[src/rtl/lcd_hd44780_writer_if.sv]
// HD44780 8-bit write-only LCD bus bundle.
// master: driver side (rs, rw, en, data out); slave: panel side (inputs).
interface lcd_hd44780_writer_if;
    logic       disp_rs;
    logic       disp_rw;
    logic       disp_en;
    logic [7:0] disp_data;

    modport master (
        output disp_rs,
        output disp_rw,
        output disp_en,
        output disp_data
    );

    modport slave (
        input disp_rs,
        input disp_rw,
        input disp_en,
        input disp_data
    );
endinterface

[src/rtl/lcd_hd44780_writer.sv]
// Drives a 32-char frame onto a 16x2 HD44780 LCD (8-bit, write-only).
// Ports: disp_clk, disp_async_rst (async, active-low), text[255:0],
//   bus (lcd_hd44780_writer_if.master), ready, frame_done.
// Optional: LCD_CHANGE_ONLY_EN defined -> idle until text differs.
module lcd_hd44780_writer #(
    parameter int unsigned TICK_DIV      = 32768,
    parameter int unsigned POWERON_TICKS = 24,
    parameter int unsigned CLEAR_TICKS   = 4
) (
    input  logic                        disp_clk,
    input  logic                        disp_async_rst,
    input  logic [255:0]                text,
    lcd_hd44780_writer_if.master        bus,
    output logic                        ready,
    output logic                        frame_done
);
    localparam int CW = (TICK_DIV > 1) ? $clog2(TICK_DIV) : 1;

    typedef enum logic [2:0] {
        PWR_WAIT,
        INIT,
        CLR_WAIT,
        SET_L1,
        LINE1,
        SET_L2,
        LINE2
`ifdef LCD_CHANGE_ONLY_EN
        , IDLE
`endif
    } state_t;

    typedef enum logic [1:0] {
        PH_A,
        PH_B,
        PH_C
    } phase_t;

    logic [CW-1:0]   div_cnt;
    logic            tick;
    state_t          state;
    phase_t          ph;
    logic [3:0]      idx;
    logic [3:0]      nidx;
    logic [15:0]     wait_cnt;
    logic [31:0][7:0] fb;
    logic            rs_q;
    logic            en_q;
    logic [7:0]      data_q;

    assign nidx          = idx + 4'd1;
    assign bus.disp_rs   = rs_q;
    assign bus.disp_rw   = 1'b0;
    assign bus.disp_en   = en_q;
    assign bus.disp_data = data_q;

    function automatic logic [7:0] init_cmd(input logic [2:0] i);
        logic [7:0] c;
        unique case (i)
            3'd0, 3'd1, 3'd2, 3'd3: c = 8'h38;
            3'd4:                   c = 8'h08;
            3'd5:                   c = 8'h01;
            3'd6:                   c = 8'h06;
            3'd7:                   c = 8'h0C;
        endcase
        return c;
    endfunction

    // Registered tick: one cycle after the counter hits TICK_DIV-1.
    always_ff @(posedge disp_clk or negedge disp_async_rst) begin
        if (!disp_async_rst) begin
            div_cnt <= '0;
            tick    <= 1'b0;
        end else begin
            tick <= (div_cnt == CW'(TICK_DIV - 1));
            if (div_cnt == CW'(TICK_DIV - 1))
                div_cnt <= '0;
            else
                div_cnt <= div_cnt + 1'b1;
        end
    end

    // Each tick moves one bus phase; the C-phase exit tick also
    // loads the next byte (entering its phase A) or a wait state.
    // fb is indexed {line1, ~char}: fb[31] is the first line-1 char.
    always_ff @(posedge disp_clk or negedge disp_async_rst) begin
        if (!disp_async_rst) begin
            state      <= PWR_WAIT;
            ph         <= PH_A;
            idx        <= '0;
            wait_cnt   <= '0;
            fb         <= '0;
            rs_q       <= 1'b0;
            en_q       <= 1'b0;
            data_q     <= 8'h00;
            ready      <= 1'b0;
            frame_done <= 1'b0;
        end else begin
            frame_done <= 1'b0;
            if (tick) begin
                case (state)
                    PWR_WAIT: begin
                        if (wait_cnt == 16'(POWERON_TICKS - 1)) begin
                            wait_cnt <= '0;
                            state    <= INIT;
                            idx      <= '0;
                            ph       <= PH_A;
                            rs_q     <= 1'b0;
                            data_q   <= 8'h38;
                        end else begin
                            wait_cnt <= wait_cnt + 16'd1;
                        end
                    end
                    CLR_WAIT: begin
                        if (wait_cnt == 16'(CLEAR_TICKS - 1)) begin
                            wait_cnt <= '0;
                            state    <= INIT;
                            idx      <= 4'd6;
                            ph       <= PH_A;
                            data_q   <= init_cmd(3'd6);
                        end else begin
                            wait_cnt <= wait_cnt + 16'd1;
                        end
                    end
`ifdef LCD_CHANGE_ONLY_EN
                    IDLE: begin
                        if (text != fb) begin
                            fb     <= text;
                            state  <= SET_L1;
                            idx    <= '0;
                            ph     <= PH_A;
                            rs_q   <= 1'b0;
                            data_q <= 8'h80;
                        end
                    end
`endif
                    default: begin
                        unique case (ph)
                            PH_A: begin
                                en_q <= 1'b1;
                                ph   <= PH_B;
                            end
                            PH_B: begin
                                en_q <= 1'b0;
                                ph   <= PH_C;
                            end
                            default: begin
                                ph <= PH_A;
                                case (state)
                                    INIT: begin
                                        if (idx == 4'd5) begin
                                            state    <= CLR_WAIT;
                                            wait_cnt <= '0;
                                        end else if (idx == 4'd7) begin
                                            ready  <= 1'b1;
                                            fb     <= text;
                                            state  <= SET_L1;
                                            idx    <= '0;
                                            data_q <= 8'h80;
                                        end else begin
                                            idx    <= nidx;
                                            data_q <= init_cmd(nidx[2:0]);
                                        end
                                    end
                                    SET_L1: begin
                                        state  <= LINE1;
                                        idx    <= '0;
                                        rs_q   <= 1'b1;
                                        data_q <= fb[31];
                                    end
                                    LINE1: begin
                                        if (idx == 4'd15) begin
                                            state  <= SET_L2;
                                            idx    <= '0;
                                            rs_q   <= 1'b0;
                                            data_q <= 8'hC0;
                                        end else begin
                                            idx    <= nidx;
                                            data_q <= fb[{1'b1, ~nidx}];
                                        end
                                    end
                                    SET_L2: begin
                                        state  <= LINE2;
                                        idx    <= '0;
                                        rs_q   <= 1'b1;
                                        data_q <= fb[15];
                                    end
                                    LINE2: begin
                                        if (idx == 4'd15) begin
                                            frame_done <= 1'b1;
                                            idx        <= '0;
                                            rs_q       <= 1'b0;
`ifdef LCD_CHANGE_ONLY_EN
                                            state      <= IDLE;
`else
                                            fb         <= text;
                                            state      <= SET_L1;
                                            data_q     <= 8'h80;
`endif
                                        end else begin
                                            idx    <= nidx;
                                            data_q <= fb[{1'b0, ~nidx}];
                                        end
                                    end
                                    default: state <= PWR_WAIT;
                                endcase
                            end
                        endcase
                    end
                endcase
            end
        end
    end
endmodule

[src/flat_wrapper.sv]
// flat-port wrapper written by rule: the top's interface ports become plain ports
module lcd_hd44780_writer_flat 
#(
    parameter int unsigned TICK_DIV      = 32768,
    parameter int unsigned POWERON_TICKS = 24,
    parameter int unsigned CLEAR_TICKS   = 4
)
  (disp_clk, disp_async_rst, text, ready, frame_done, bus_disp_rs, bus_disp_rw, bus_disp_en, bus_disp_data);
  lcd_hd44780_writer_if bus_i ();
  input  logic disp_clk;
  input  logic disp_async_rst;
  input  logic [255:0] text;
  output logic ready;
  output logic frame_done;
  output wire logic [$bits(bus_i.disp_rs)-1:0] bus_disp_rs;
  output wire logic [$bits(bus_i.disp_rw)-1:0] bus_disp_rw;
  output wire logic [$bits(bus_i.disp_en)-1:0] bus_disp_en;
  output wire logic [$bits(bus_i.disp_data)-1:0] bus_disp_data;
  assign bus_disp_rs = bus_i.disp_rs;
  assign bus_disp_rw = bus_i.disp_rw;
  assign bus_disp_en = bus_i.disp_en;
  assign bus_disp_data = bus_i.disp_data;
  lcd_hd44780_writer #(.TICK_DIV(TICK_DIV), .POWERON_TICKS(POWERON_TICKS), .CLEAR_TICKS(CLEAR_TICKS)) u_core (.disp_clk(disp_clk), .disp_async_rst(disp_async_rst), .text(text), .bus(bus_i), .ready(ready), .frame_done(frame_done));
endmodule
[config.mk]
export PLATFORM = asap7
export DESIGN_NAME = lcd_hd44780_writer_flat
export DESIGN_NICKNAME = d
export VERILOG_FILES = /design/src/rtl/lcd_hd44780_writer_if.sv /design/src/rtl/lcd_hd44780_writer.sv /design/src/flat_wrapper.sv
export SDC_FILE = /design/constraint.sdc
export NUM_CORES = 1
export LEC_CHECK = 0
export BUFFER_PORTS_ARGS = -buffer_cell BUFx2_ASAP7_75t_R
export CAP_MARGIN = 25
export CORE_ASPECT_RATIO = 1.5
export CORE_MARGIN = 1.2
export CORE_UTILIZATION = 57
export CORNER = BC
export CTS_BUF_LIST = BUFx4_ASAP7_75t_R BUFx8_ASAP7_75t_R
export CTS_CLUSTER_DIAMETER = 15
export DETAILED_ROUTE_END_ITERATION = 12
export PLACE_DENSITY = 0.84
export SLEW_MARGIN = 5
export SYNTH_ARGS = -nofsm -noshare
export SYNTH_HDL_FRONTEND = slang
export SYNTH_SLANG_ARGS = --single-unit
[constraint.sdc]
# times in ps, capacitances in fF
create_clock -name disp_clk -period 460 [get_ports disp_clk]
set_clock_uncertainty 5 [all_clocks]
set_input_delay 69 -clock disp_clk [delete_from_list [all_inputs] [get_ports disp_clk]]
set_output_delay 69 -clock disp_clk [all_outputs]
set_load 5 [all_outputs]
# == Word-level counts from Yosys, hierarchy flattened ==
# Memories as Yosys holds them, arrays and structs flattened.
# Cells that the tools add are included.
# totals
mem_bits_ro,48
regBits,309
wordCells,157
output_inout_bits,13
memories,1
inputBits,258
# op_classes
addsub,3
n_reduce_logical,22
bitwise,5
n_mux,56
n_lt_le_gt_ge,2
eq_ne,25
# memory_table
name,words,word_bits,read_ports,rd_clocked_by_memory_dff,wr,line,text
(no name shown),8,6,1,0,0,lcd_hd44780_writer.sv:58,unique case (i)
# op_table
operator,count
$mux 256,3
$pmux 256 s2,1
$mux 16,5
$mux 8,9
$bmux 8 s4,2
$pmux 8 s5,1
$pmux 16 s2,1
$mux 4,6
$reduce_and 6->1,4
$mux 3,7
$add 16x1->16 const B,1
$eq 16x2->1 const B,1
$eq 16x5->1 const B,1
$pmux 8 s2,1
$add 15x1->15 const B,1
$eq 15x15->1 const B,1
$mux 15,1
$pmux 3 s5,1
$reduce_and 7->1,2
$pmux 4 s3,1
$ne 2x1->1 const B,5
$eq 3x3->1 const B,3
$reduce_bool 3->1,3
$eq 4x3->1 const B,2
29 further kinds,50

# == Longest topological paths before layout ==
# Gate-level depths: netlist (run 1).
# depth
word_depth,8
depth_mapped,11
mapped_depth_nobuf,7

# == Worst setup path before layout (run 1) ==
# OpenSTA, ideal clock, no wires.
# synth_timing
kind,register to register
from,reg u_core.div_cnt[0]
to,reg u_core.div_cnt[14]
slack_ps,186.9
stages_incl_launch_ff,8
n_path_buf,0
setup_time_ps,14.7
synth_period_minus_slack_ps,273.1
arrival_time_ps,253.4
t_required_ps,440.3
cell_sequence,DFFASRHQNx1 OR5x1 OR3x2 OR3x2 OR3x2 OR2x2 OR3x2 XOR2x2
# synth_between
elab_chain_len,2
elab_cells_between_ends,3
# synth_rtl
item,line,text
"start, declared",lcd_hd44780_writer.sv:38,logic [CW-1:0] div_cnt;
"start signal, assigned",lcd_hd44780_writer.sv:78,div_cnt <= div_cnt + 1'b1;
$add 15x1->15 or $eq 15x15->1 (tied branches),"lcd_hd44780_writer.sv:78, lcd_hd44780_writer.sv:75",
$mux 15 (*),lcd_hd44780_writer.sv:75,if (div_cnt == CW'(TICK_DIV - 1))
# Mark *: on every way between the ends. The rest lies on a longest branch, timed or not.
# A chain may end at the register's enable or synchronous reset.

# == Worst setup path in the final report (run 1) ==
# layout_timing
from,reg u_core.state[2]
to,reg u_core.fb[189] (netlist bit)
# layout_between
elab_chain_len,4
elab_cells_between_ends,12
# layout_rtl
item,line,text
"start, declared",lcd_hd44780_writer.sv:40,state_t state;
"start signal, assigned",lcd_hd44780_writer.sv:87,state <= PWR_WAIT;
"start signal, assigned",lcd_hd44780_writer.sv:104,state <= INIT;
"start signal, assigned",lcd_hd44780_writer.sv:116,state <= INIT;
$eq 3x2->1 or $logic_not 3->1 (tied branches),lcd_hd44780_writer.sv:100,case (state)
$reduce_or 2->1 (no line),n/a,
$not 1->1 (no line),n/a,
$reduce_and 7->1 (no line),n/a,
"end signal, assigned",lcd_hd44780_writer.sv:155,fb <= text;
"end signal, assigned",lcd_hd44780_writer.sv:195,fb <= text;
"end, declared",lcd_hd44780_writer.sv:45,logic [31:0][7:0] fb;
# Parallel ways exist; a longest one is shown, timed or not.

==> impl_metrics.toml, run 1 <==
[final_layout]
drive_gt1_share_pct = 29.6
antenna_cells_inserted = 0
final_nets = 2288
fill_cells = 2036
areaGrowthSynthToFinish_pct = 18.5

[synth]
synth_seq_cells = 309
synth_cell_types = 36
synthesis.area_um2 = 227
synth_warnings = 1
synthCells = 1496
syn_area_per_cell_um2 = 0.152
async_flop_share_pct = 100
ys.flop_type = "DFFASRHQNx1"
yosysSeqAreaShare_pct = 51.6

[outcome]
run_status = "finished clean"

[job]
cap_violations = 0

[drt]
via_count = 17000
wl_m3_um = 2830
ant_nets = 0
dr.pass1.iters = 4
m2_length_um = 1740
drt_wl_total_um = 5820
drtIter0Drc = 649
vias_per_cell = 7.63
wl_m4_um = 893
drc_errors = 0
wl_per_cell_um = 2.61

[clocking]
clkSinkCount = 309
cts_tree = "done"
postCtsSetupBuffers = 0
cts_made_buffers = 34
clock_latency_ps = 63
clockBufferDepth = 3
cts_hold_buf = 0
root_buffer = "BUFx8"
cts-resized-gates = 0
cts.clk_slew.worst_paths_ps = 13
htreeDepth = 2

[place]
post-place-ws_ps = 123
io_buffers = 269
dp_hpwl_um = 4320
gp_congestion = 0.615

[floorplanning]
core_area_um2 = 391
start_util_pct = 58.1
rows = 89
die_x_um = 18.7
die_area_um2 = 502
ios = 271
dieHeight_um = 26.8

[timing]
relSlewSlack_pct = 22.0
finalSetupViolCount = 0
post-route-period-util_pct = 79.5
fin_setup_tns_ps = 0
worst_pin_slew_ps = 250
fmax_mhz = 2740
rsz0062_at_grt = "false"
fin_crit_ps = 366
setup_slack_ps = 94.4
drv_slew = 0
hold_violations = 0

[setup_path]
timing.rr.end = "u_core.fb[189]$_DFFE_PN0P_"
arrival_ps = 408
reg2reg_slack_ps = 94
cp_max_fo = 58
crit_path_end_kind = "register"
r2r-start = "u_core.state[2]$_DFFE_PN0P_"
cp-start-kind = "register"
worstRegToRegCells = 8
critPathKind = "register to register"
critPathRequiredTime_ps = 502

[global_route]
grt_max_degree = 109
grt_pass1_wl_um = 8750
grt_pass1_vias = 15500
grt_use_total_pct = 13.7
grt-ovfl-total = 0

[power_and_ir_drop]
peakVddDrop_v = 0.00366
power_leakage_uw = 0.137
cellPowerDensity_mw_per_mm2 = 5400

[worst_hold_path]
hold_class = "primary input to asynchronous set/reset pin"
[registers in the layout (all words and copies together), names as in the netlist]
signal and flops:
u_core.ph 2, u_core.tick 1, u_core.div_cnt 15, u_core.fb 256, u_core.bus.disp_rs 1, u_core.idx 4
u_core.frame_done 1, u_core.ready 1, u_core.bus.disp_data 8, u_core.wait_cnt 16, u_core.state 3, u_core.bus.disp_en 1
[worst max-delay path by stage]
| stage | startpoint | endpoint | slack, ps |
|---|---|---|---|
| floorplan | u_core.div_cnt[0]$_DFF_PN0_ | u_core.div_cnt[14]$_DFF_PN0_ | 187 |
| global placement | u_core.state[2]$_DFFE_PN0P_ | u_core.fb[174]$_DFFE_PN0P_ | 131 |
| detailed placement | u_core.state[2]$_DFFE_PN0P_ | u_core.fb[189]$_DFFE_PN0P_ | 123 |
| CTS | u_core.state[2]$_DFFE_PN0P_ | u_core.fb[189]$_DFFE_PN0P_ | 121 |
| global route | u_core.state[2]$_DFFE_PN0P_ | u_core.fb[189]$_DFFE_PN0P_ | 97 |
| finish | u_core.state[2]$_DFFE_PN0P_ | u_core.fb[189]$_DFFE_PN0P_ | 94 |
[worst max-delay path, stage by stage, from the launching register on]
cell and delay [ps]:
DFFASRHQNx1 74, INVx1 59, AND3x1 39, OA21x2 25
NOR2x2 16, BUFx6f 22, BUFx6f 35, NOR2x1 17
AO21x1 14
[layout make-up]
class | count | area (um2) | share of cell area [%]
inverters | 67 | 2.93 | 1.09
repair buffers | 299 | 22.8 | 8.49
tie cells | 310 | 13.6 | 5.04
clock buffers | 51 | 8.19 | 3.05
well taps | 178 | 5.19 | 1.93
multi-input cells | 1009 | 98.9 | 36.8
clock inverters | 4 | 0.248 | 0.0921
flip-flops and latches | 309 | 117 | 43.5
[cell usage after synthesis, drive strengths merged, types with 4 or more instances]
cell       count  area share, %
AND2          71            2.7
AND3          27            1.0
AND4           6           0.27
AO21         293             11
AO22           9           0.52
AO221         12           0.77
AO32          36            1.8
AOI21          7           0.36
BUF          109            3.5
DFFASRHQN    309             52
INV           67            1.3
NAND2         50            1.9
NOR2         227            8.7
OA21          48            2.2
OA211         42            2.2
OA22          26            1.7
OA222          4           0.31
OAI21         25            1.3
OAI22         12           0.77
OR2           32            1.2
OR3           29            1.1
OR4           16           0.72
OR5            8           0.41
XOR2          15            1.1
[per-layer routing]
layer / vias to the layer above / GRT usage (%) / part of all wire [%]
M4: 257 / 4.52 / 15
M3: 1653 / 27.3 / 49
M2: 9126 / 30.7 / 30
M6: 0 / 0 / 0.017
M5: 2 / 5.08 / 6.1
M7: - / 0 / 0
M1: 5951 / - / -
[cells by family after synthesis]
kind of cell / share of synthesized area [%]
compound gates: 23.9
xor+xnor: 1.27
buf+inv: 4.84
flops: 51.6
other cells: 0.0385
simple gates: 18.4
[cell usage in the layout, fill, tap and decap left out, drive strengths merged, types with 8 or more instances in the layout]
cell type / count
BUF: 350
DFFASRHQN: 309
TIEHI: 309
AO21: 293
NOR2: 227
AND2: 71
INV: 71
NAND2: 50
OA21: 48
OA211: 42
AO32: 36
OR2: 32
OR3: 29
AND3: 27
OA22: 26
OAI21: 25
OR4: 16
XOR2: 15
AO221: 12
OAI22: 12
AO22: 9
OR5: 8
[per-stage QoR]
| stage | utilization (%) | hold slack, ps | power (uW) | instances | cell area [um2] |
|---|---|---|---|---|---|
| final | 68.9 | 12.4 | 1450 | 2227 | 269 |
| after global routing | 68.9 | 10.6 | 1490 | 2227 | 269 |
| after CTS | 68.9 | 11.5 | 1450 | 2227 | 269 |
| after detailed placement | 66.7 | 33.7 | 659 | 2172 | 261 |
| after global placement | 66.7 | 33.9 | 659 | 2172 | 261 |
| after floorplan | - | 30.9 | 585 | 1804 | 241 |
[report_power, final]
group / internal (uW) / leakage, uW / switching (uW)
Sequential: 548 / 0.0307 / 0
Combinational: 39.0 / 0.0995 / 60.6
Clock: 455 / 0.00715 / 351
Total: 1040 / 0.137 / 411
Power figures use the tool's default switching activity.
==> inputs of run 2 (changes only) <==
Settings changed: CORE_UTILIZATION 57 to 54.
Clock period 460 ps to 310 ps, I/O delays scaled along.
==> impl_metrics.toml, run 2 (same netlist as run 1, synthesis figures left out) <==
[timing]
hold_violations = 0
fin_setup_tns_ps = 0
setup_slack_ps = 13.9
drv_slew = 0
relSlewSlack_pct = 61.0
worst_pin_slew_ps = 125
rsz0062_at_grt = "false"
finalSetupViolCount = 0
post-route-period-util_pct = 95.5
fin_crit_ps = 296
fmax_mhz = 3380

[drt]
dr.pass1.iters = 4
drtIter0Drc = 650
vias_per_cell = 7.45
via_count = 18700
wl_per_cell_um = 2.60
ant_nets = 0
drt_wl_total_um = 6540
drc_errors = 0

[global_route]
grt_util_m3_pct = 31.3
m4_usage_pct = 4.37
top_usage_layer = "M3"
globalRoutem2Util_pct = 30.9
grt-ovfl-total = 0
grt_pass1_wl_um = 9660
grt_use_total_pct = 14.5
grt_pass1_vias = 17200
grt_max_degree = 55

[place]
io_buffers = 269
dp_hpwl_um = 4570
gp_congestion = 0.615
post-place-ws_ps = 20.8

[clocking]
cts_made_buffers = 34
clockBufferDepth = 3
cts.clk_slew.worst_paths_ps = 13
clock_latency_ps = 64
htreeDepth = 2
postCtsSetupBuffers = 0
root_buffer = "BUFx8"
cts_tree = "done"
clkSinkCount = 309

[final_layout]
reg_top3 = "u_core.fb x256, u_core.wait_cnt x16, u_core.div_cnt x15"
areaGrowthSynthToFinish_pct = 28.2
largest_reg_flops = 256
layout_common_cells = "511 x BUFx2, 309 x DFFASRHQNx1, 309 x TIEHIx1"
antenna_cells_inserted = 0
final_nets = 2560
drive_gt1_share_pct = 38.0
final_common_cell = "BUFx2"
top_register = "u_core.fb"

[setup_path]
crit_path_end_kind = "register"
arrival_ps = 337
critPathRequiredTime_ps = 351
critPathKind = "register to register"
reg2reg_slack_ps = 14
cp_max_fo = 34
cp-start-kind = "register"

[power_and_ir_drop]
internal_power_uw = 1660
cellPowerDensity_mw_per_mm2 = 7970
power_leakage_uw = 0.154
clockPowerShare_pct = 55.4
p_sw_share_pct = 28.2
power_frac_seq_pct = 35.0
p_switching_uw = 654
peakVddDrop_v = 0.00734
p_comb_share_pct = 9.6

[floorplanning]
core_area_um2 = 414
dieHeight_um = 27.5
ios = 271
start_util_pct = 54.8
die_x_um = 19.1
rows = 92
die_area_um2 = 527

[outcome]
run_status = "finished clean"

[worst_hold_path]
hold_class = "primary input to register"

[job]
cap_violations = 0
[run 2: cell types whose count changed in the layout (fill, tap and decap cells not counted), sizes merged]
| cell | previous run | this run |
|---|---|---|
| BUF | 350 | 627 |
| INV | 71 | 72 |
[run 2: area by class of cell]
| type | count | area (um2) |
|---|---|---|
| multi-input cells | 1009 | 98.9 |
| tie cells | 310 | 13.6 |
| clock inverters | 5 | 0.365 |
| inverters | 67 | 2.93 |
| well taps | 184 | 5.37 |
| fillers | 1885 | 123 |
| clock buffers | 56 | 9.00 |
| repair buffers | 571 | 43.7 |
| flip-flops and latches | 309 | 117 |
[run 2: repair_timing]
action	CTS	global route
hold buffers	226	17
endpoints found under the hold margin	274	17
gates resized for setup	0	0
[run 2: layer usage]
layer	part of all wire [%]	routed length (um)
M2	28	1840
M3	51	3360
M4	15	1010
M5	5.0	328
M6	0	0
M7	0	0
[run 2: metrics by stage]
stage	power (uW)	cell area, um2	hold WS [ps]	cells	utilization, %
2_1_floorplan	868	241	24.6	1804	-
3_3_place_gp	981	264	35.2	2207	63.7
3_5_place_dp	981	264	35.1	2207	63.7
4_1_cts	2300	290	0.0129	2494	69.9
5_1_grt	2370	291	0.0141	2511	70.2
6_report	2320	291	2.16	2511	70.2
[run 2: power groups by stage]
stage	clock, uW	sequential [uW]	combinational (uW)
3_5_place_dp	0	832	149
2_1_floorplan	0	832	35.3
5_1_grt	1330	812	233
4_1_cts	1280	813	212
6_report	1280	812	223
3_3_place_gp	0	832	149
[run 2: worst paths after layout]
kind	from	endpoint	depth (start not counted)
min in group asynchronous	disp_async_rst	u_core.fb[47]$_DFFE_PN0P_	3
worst min register to register	u_core.ready$_DFFE_PN0P_	u_core.ready$_DFFE_PN0P_	1
max in group asynchronous	disp_async_rst	u_core.fb[85]$_DFFE_PN0P_	4
worst min-delay path	text[53]	u_core.fb[53]$_DFFE_PN0P_	3
worst max register to register	u_core.idx[0]$_DFFE_PN0P_	u_core.bus.disp_data[7]$_DFFE_PN0P_	8
worst max-delay path	u_core.idx[0]$_DFFE_PN0P_	u_core.bus.disp_data[7]$_DFFE_PN0P_	8
[run 2: worst max-delay path, cell delays in order, from the launching register on]
cell         delay, ps
DFFASRHQNx1         59
BUFx3               38
NOR2x1              42
AND2x2              29
AO221x1             21
AO32x1              22
OR3x1               20
OA211x2             28
OAI22x1             11
==> inputs of run 3 (changes only) <==
Settings changed: GPL_TIMING_DRIVEN set to 0.
==> impl_metrics.toml, run 3 (same netlist as run 1, synthesis figures left out) <==
[global_route]
grt_use_total_pct = 17.9
grt_pass1_vias = 19600
grt_pass1_wl_um = 11600
grt-ovfl-total = 0
grt_max_degree = 113

[final_layout]
fin_area_um2 = 309
top_register = "u_core.fb"
areaGrowthSynthToFinish_pct = 36.0
final_nets = 2824
final_common_cell = "BUFx2"
fin_util_pct = 74.5
largest_reg_flops = 256
layout_common_cells = "825 x BUFx2, 309 x DFFASRHQNx1, 309 x TIEHIx1"
instances_no_fill = 2773
drive_gt1_share_pct = 44.3
antenna_cells_inserted = 0
reg_top3 = "u_core.fb x256, u_core.wait_cnt x16, u_core.div_cnt x15"

[drt]
vias_per_cell = 7.74
dr.pass1.iters = 6
drc_errors = 0
ant_nets = 0
wl_per_cell_um = 2.89
via_count = 21500
drtIter0Drc = 640
drt_wl_total_um = 8030

[setup_path]
worst_path_max_delay_cell = "OR4x1"
worstRegToRegCells = 9
crit_path_end_kind = "register"
crit_chain = "BUFx3, OR4x1, AND3x1, OA21x2, NOR2x1, BUFx2, BUFx2, NOR2x1, AO21x1"
cpPeakStageDelay_ps = 40
critPathRequiredTime_ps = 366
cp_max_fo = 10
arrival_ps = 366
cp-start-kind = "register"
critPathKind = "register to register"

[clocking]
clkSinkCount = 309
postCtsSetupBuffers = 0
clock_latency_ps = 69
cts.clk_slew.worst_paths_ps = 14
clockBufferDepth = 3
cts_tree = "done"
root_buffer = "BUFx8"
cts_made_buffers = 31
htreeDepth = 1

[floorplanning]
core_area_um2 = 414
ios = 271
dieHeight_um = 27.5
start_util_pct = 54.8
die_area_um2 = 527
rows = 92
die_x_um = 19.1

[timing]
setup_slack_ps = -0.0636
finalSetupViolCount = 1
fin_setup_tns_ps = -0.0636
worst_pin_slew_ps = 293
rsz0062_at_grt = "false"
holdWs_ps = 0.621
fmax_mhz = 3230
drv_slew = 0
fin_crit_ps = 310
relSlewSlack_pct = 8.54
post-route-period-util_pct = 100
hold_violations = 0

[place]
placed_area_um2 = 267
dp_cells = 2260
io_buffers = 269
gp_congestion = 0.668
dp_hpwl_um = 5340

[power_and_ir_drop]
power_leakage_uw = 0.164
peakVddDrop_v = 0.00621
cellPowerDensity_mw_per_mm2 = 7570

[worst_hold_path]
hold_class = "primary input to register"
holdPathStages = 3

[outcome]
violations = "setup timing"
run_status = "finished with violations"

[job]
cap_violations = 0
## run 3: timing repair
item / in CTS / in global routing
setup endpoints to repair: 0 / 1
hold buffers: 435 / 21
hold endpoints to repair: 288 / 21
resized for setup: 0 / 2
## run 3: layout make-up
cell class / count / area, um2
sequential: 309 / 117
clock buffer: 53 / 8.40
multi-input combinational: 1009 / 98.9
fill: 1755 / 106
tap: 184 / 5.37
timing repair buffer: 729 / 54.4
buffer: 109 / 8.06
inverter: 67 / 2.93
tie: 310 / 13.6
clock inverter: 3 / 0.175
## run 3: critical path: cells and delay by family, from the launching register on
family / cells / cell delay [ps]
buffers and inverters: 3 / 92
AND/OR/NAND/NOR: 4 / 109
flip-flops: 1 / 40
AO/OA/AOI/OAI: 2 / 45
## run 3: per-stage QoR
step | power (uW) | setup slack, ps
finish | 2340 | -0.0636
global route | 2380 | 0.241
CTS | 2290 | 3.83
detailed placement | 984 | 8.13
global placement | 977 | -140
floorplan | 868 | 36.9
## run 3: power by group
group	leakage [uW]	internal [uW]	switching, uW
clock network	0.00725	688	549
registers	0.0307	811	0
logic	0.126	159	132
## run 3: path summary, 6_finish.rpt
path                                               end  slack, ps                       from
max reg2reg                  u_core.fb[77]$_DFFE_PN0P_      -0.06  u_core.idx[0]$_DFFE_PN0P_
min in group asynchronous  u_core.div_cnt[4]$_DFF_PN0_          5             disp_async_rst
min reg2reg                   u_core.ready$_DFFE_PN0P_         35   u_core.ready$_DFFE_PN0P_
max                          u_core.fb[77]$_DFFE_PN0P_      -0.06  u_core.idx[0]$_DFFE_PN0P_
max in group asynchronous   u_core.fb[165]$_DFFE_PN0P_        107             disp_async_rst
min                         u_core.fb[250]$_DFFE_PN0P_        0.6                  text[250]
## run 3: layer usage
metal  up-vias  GRT usage (%)  wire (um)
M1        7027              -          -
M5          12           9.80        695
M2       11100           35.9       2010
M3        2867           36.9       3950
M4         492           5.47       1350
M6           8          0.142          9
M7           -          0.137          7
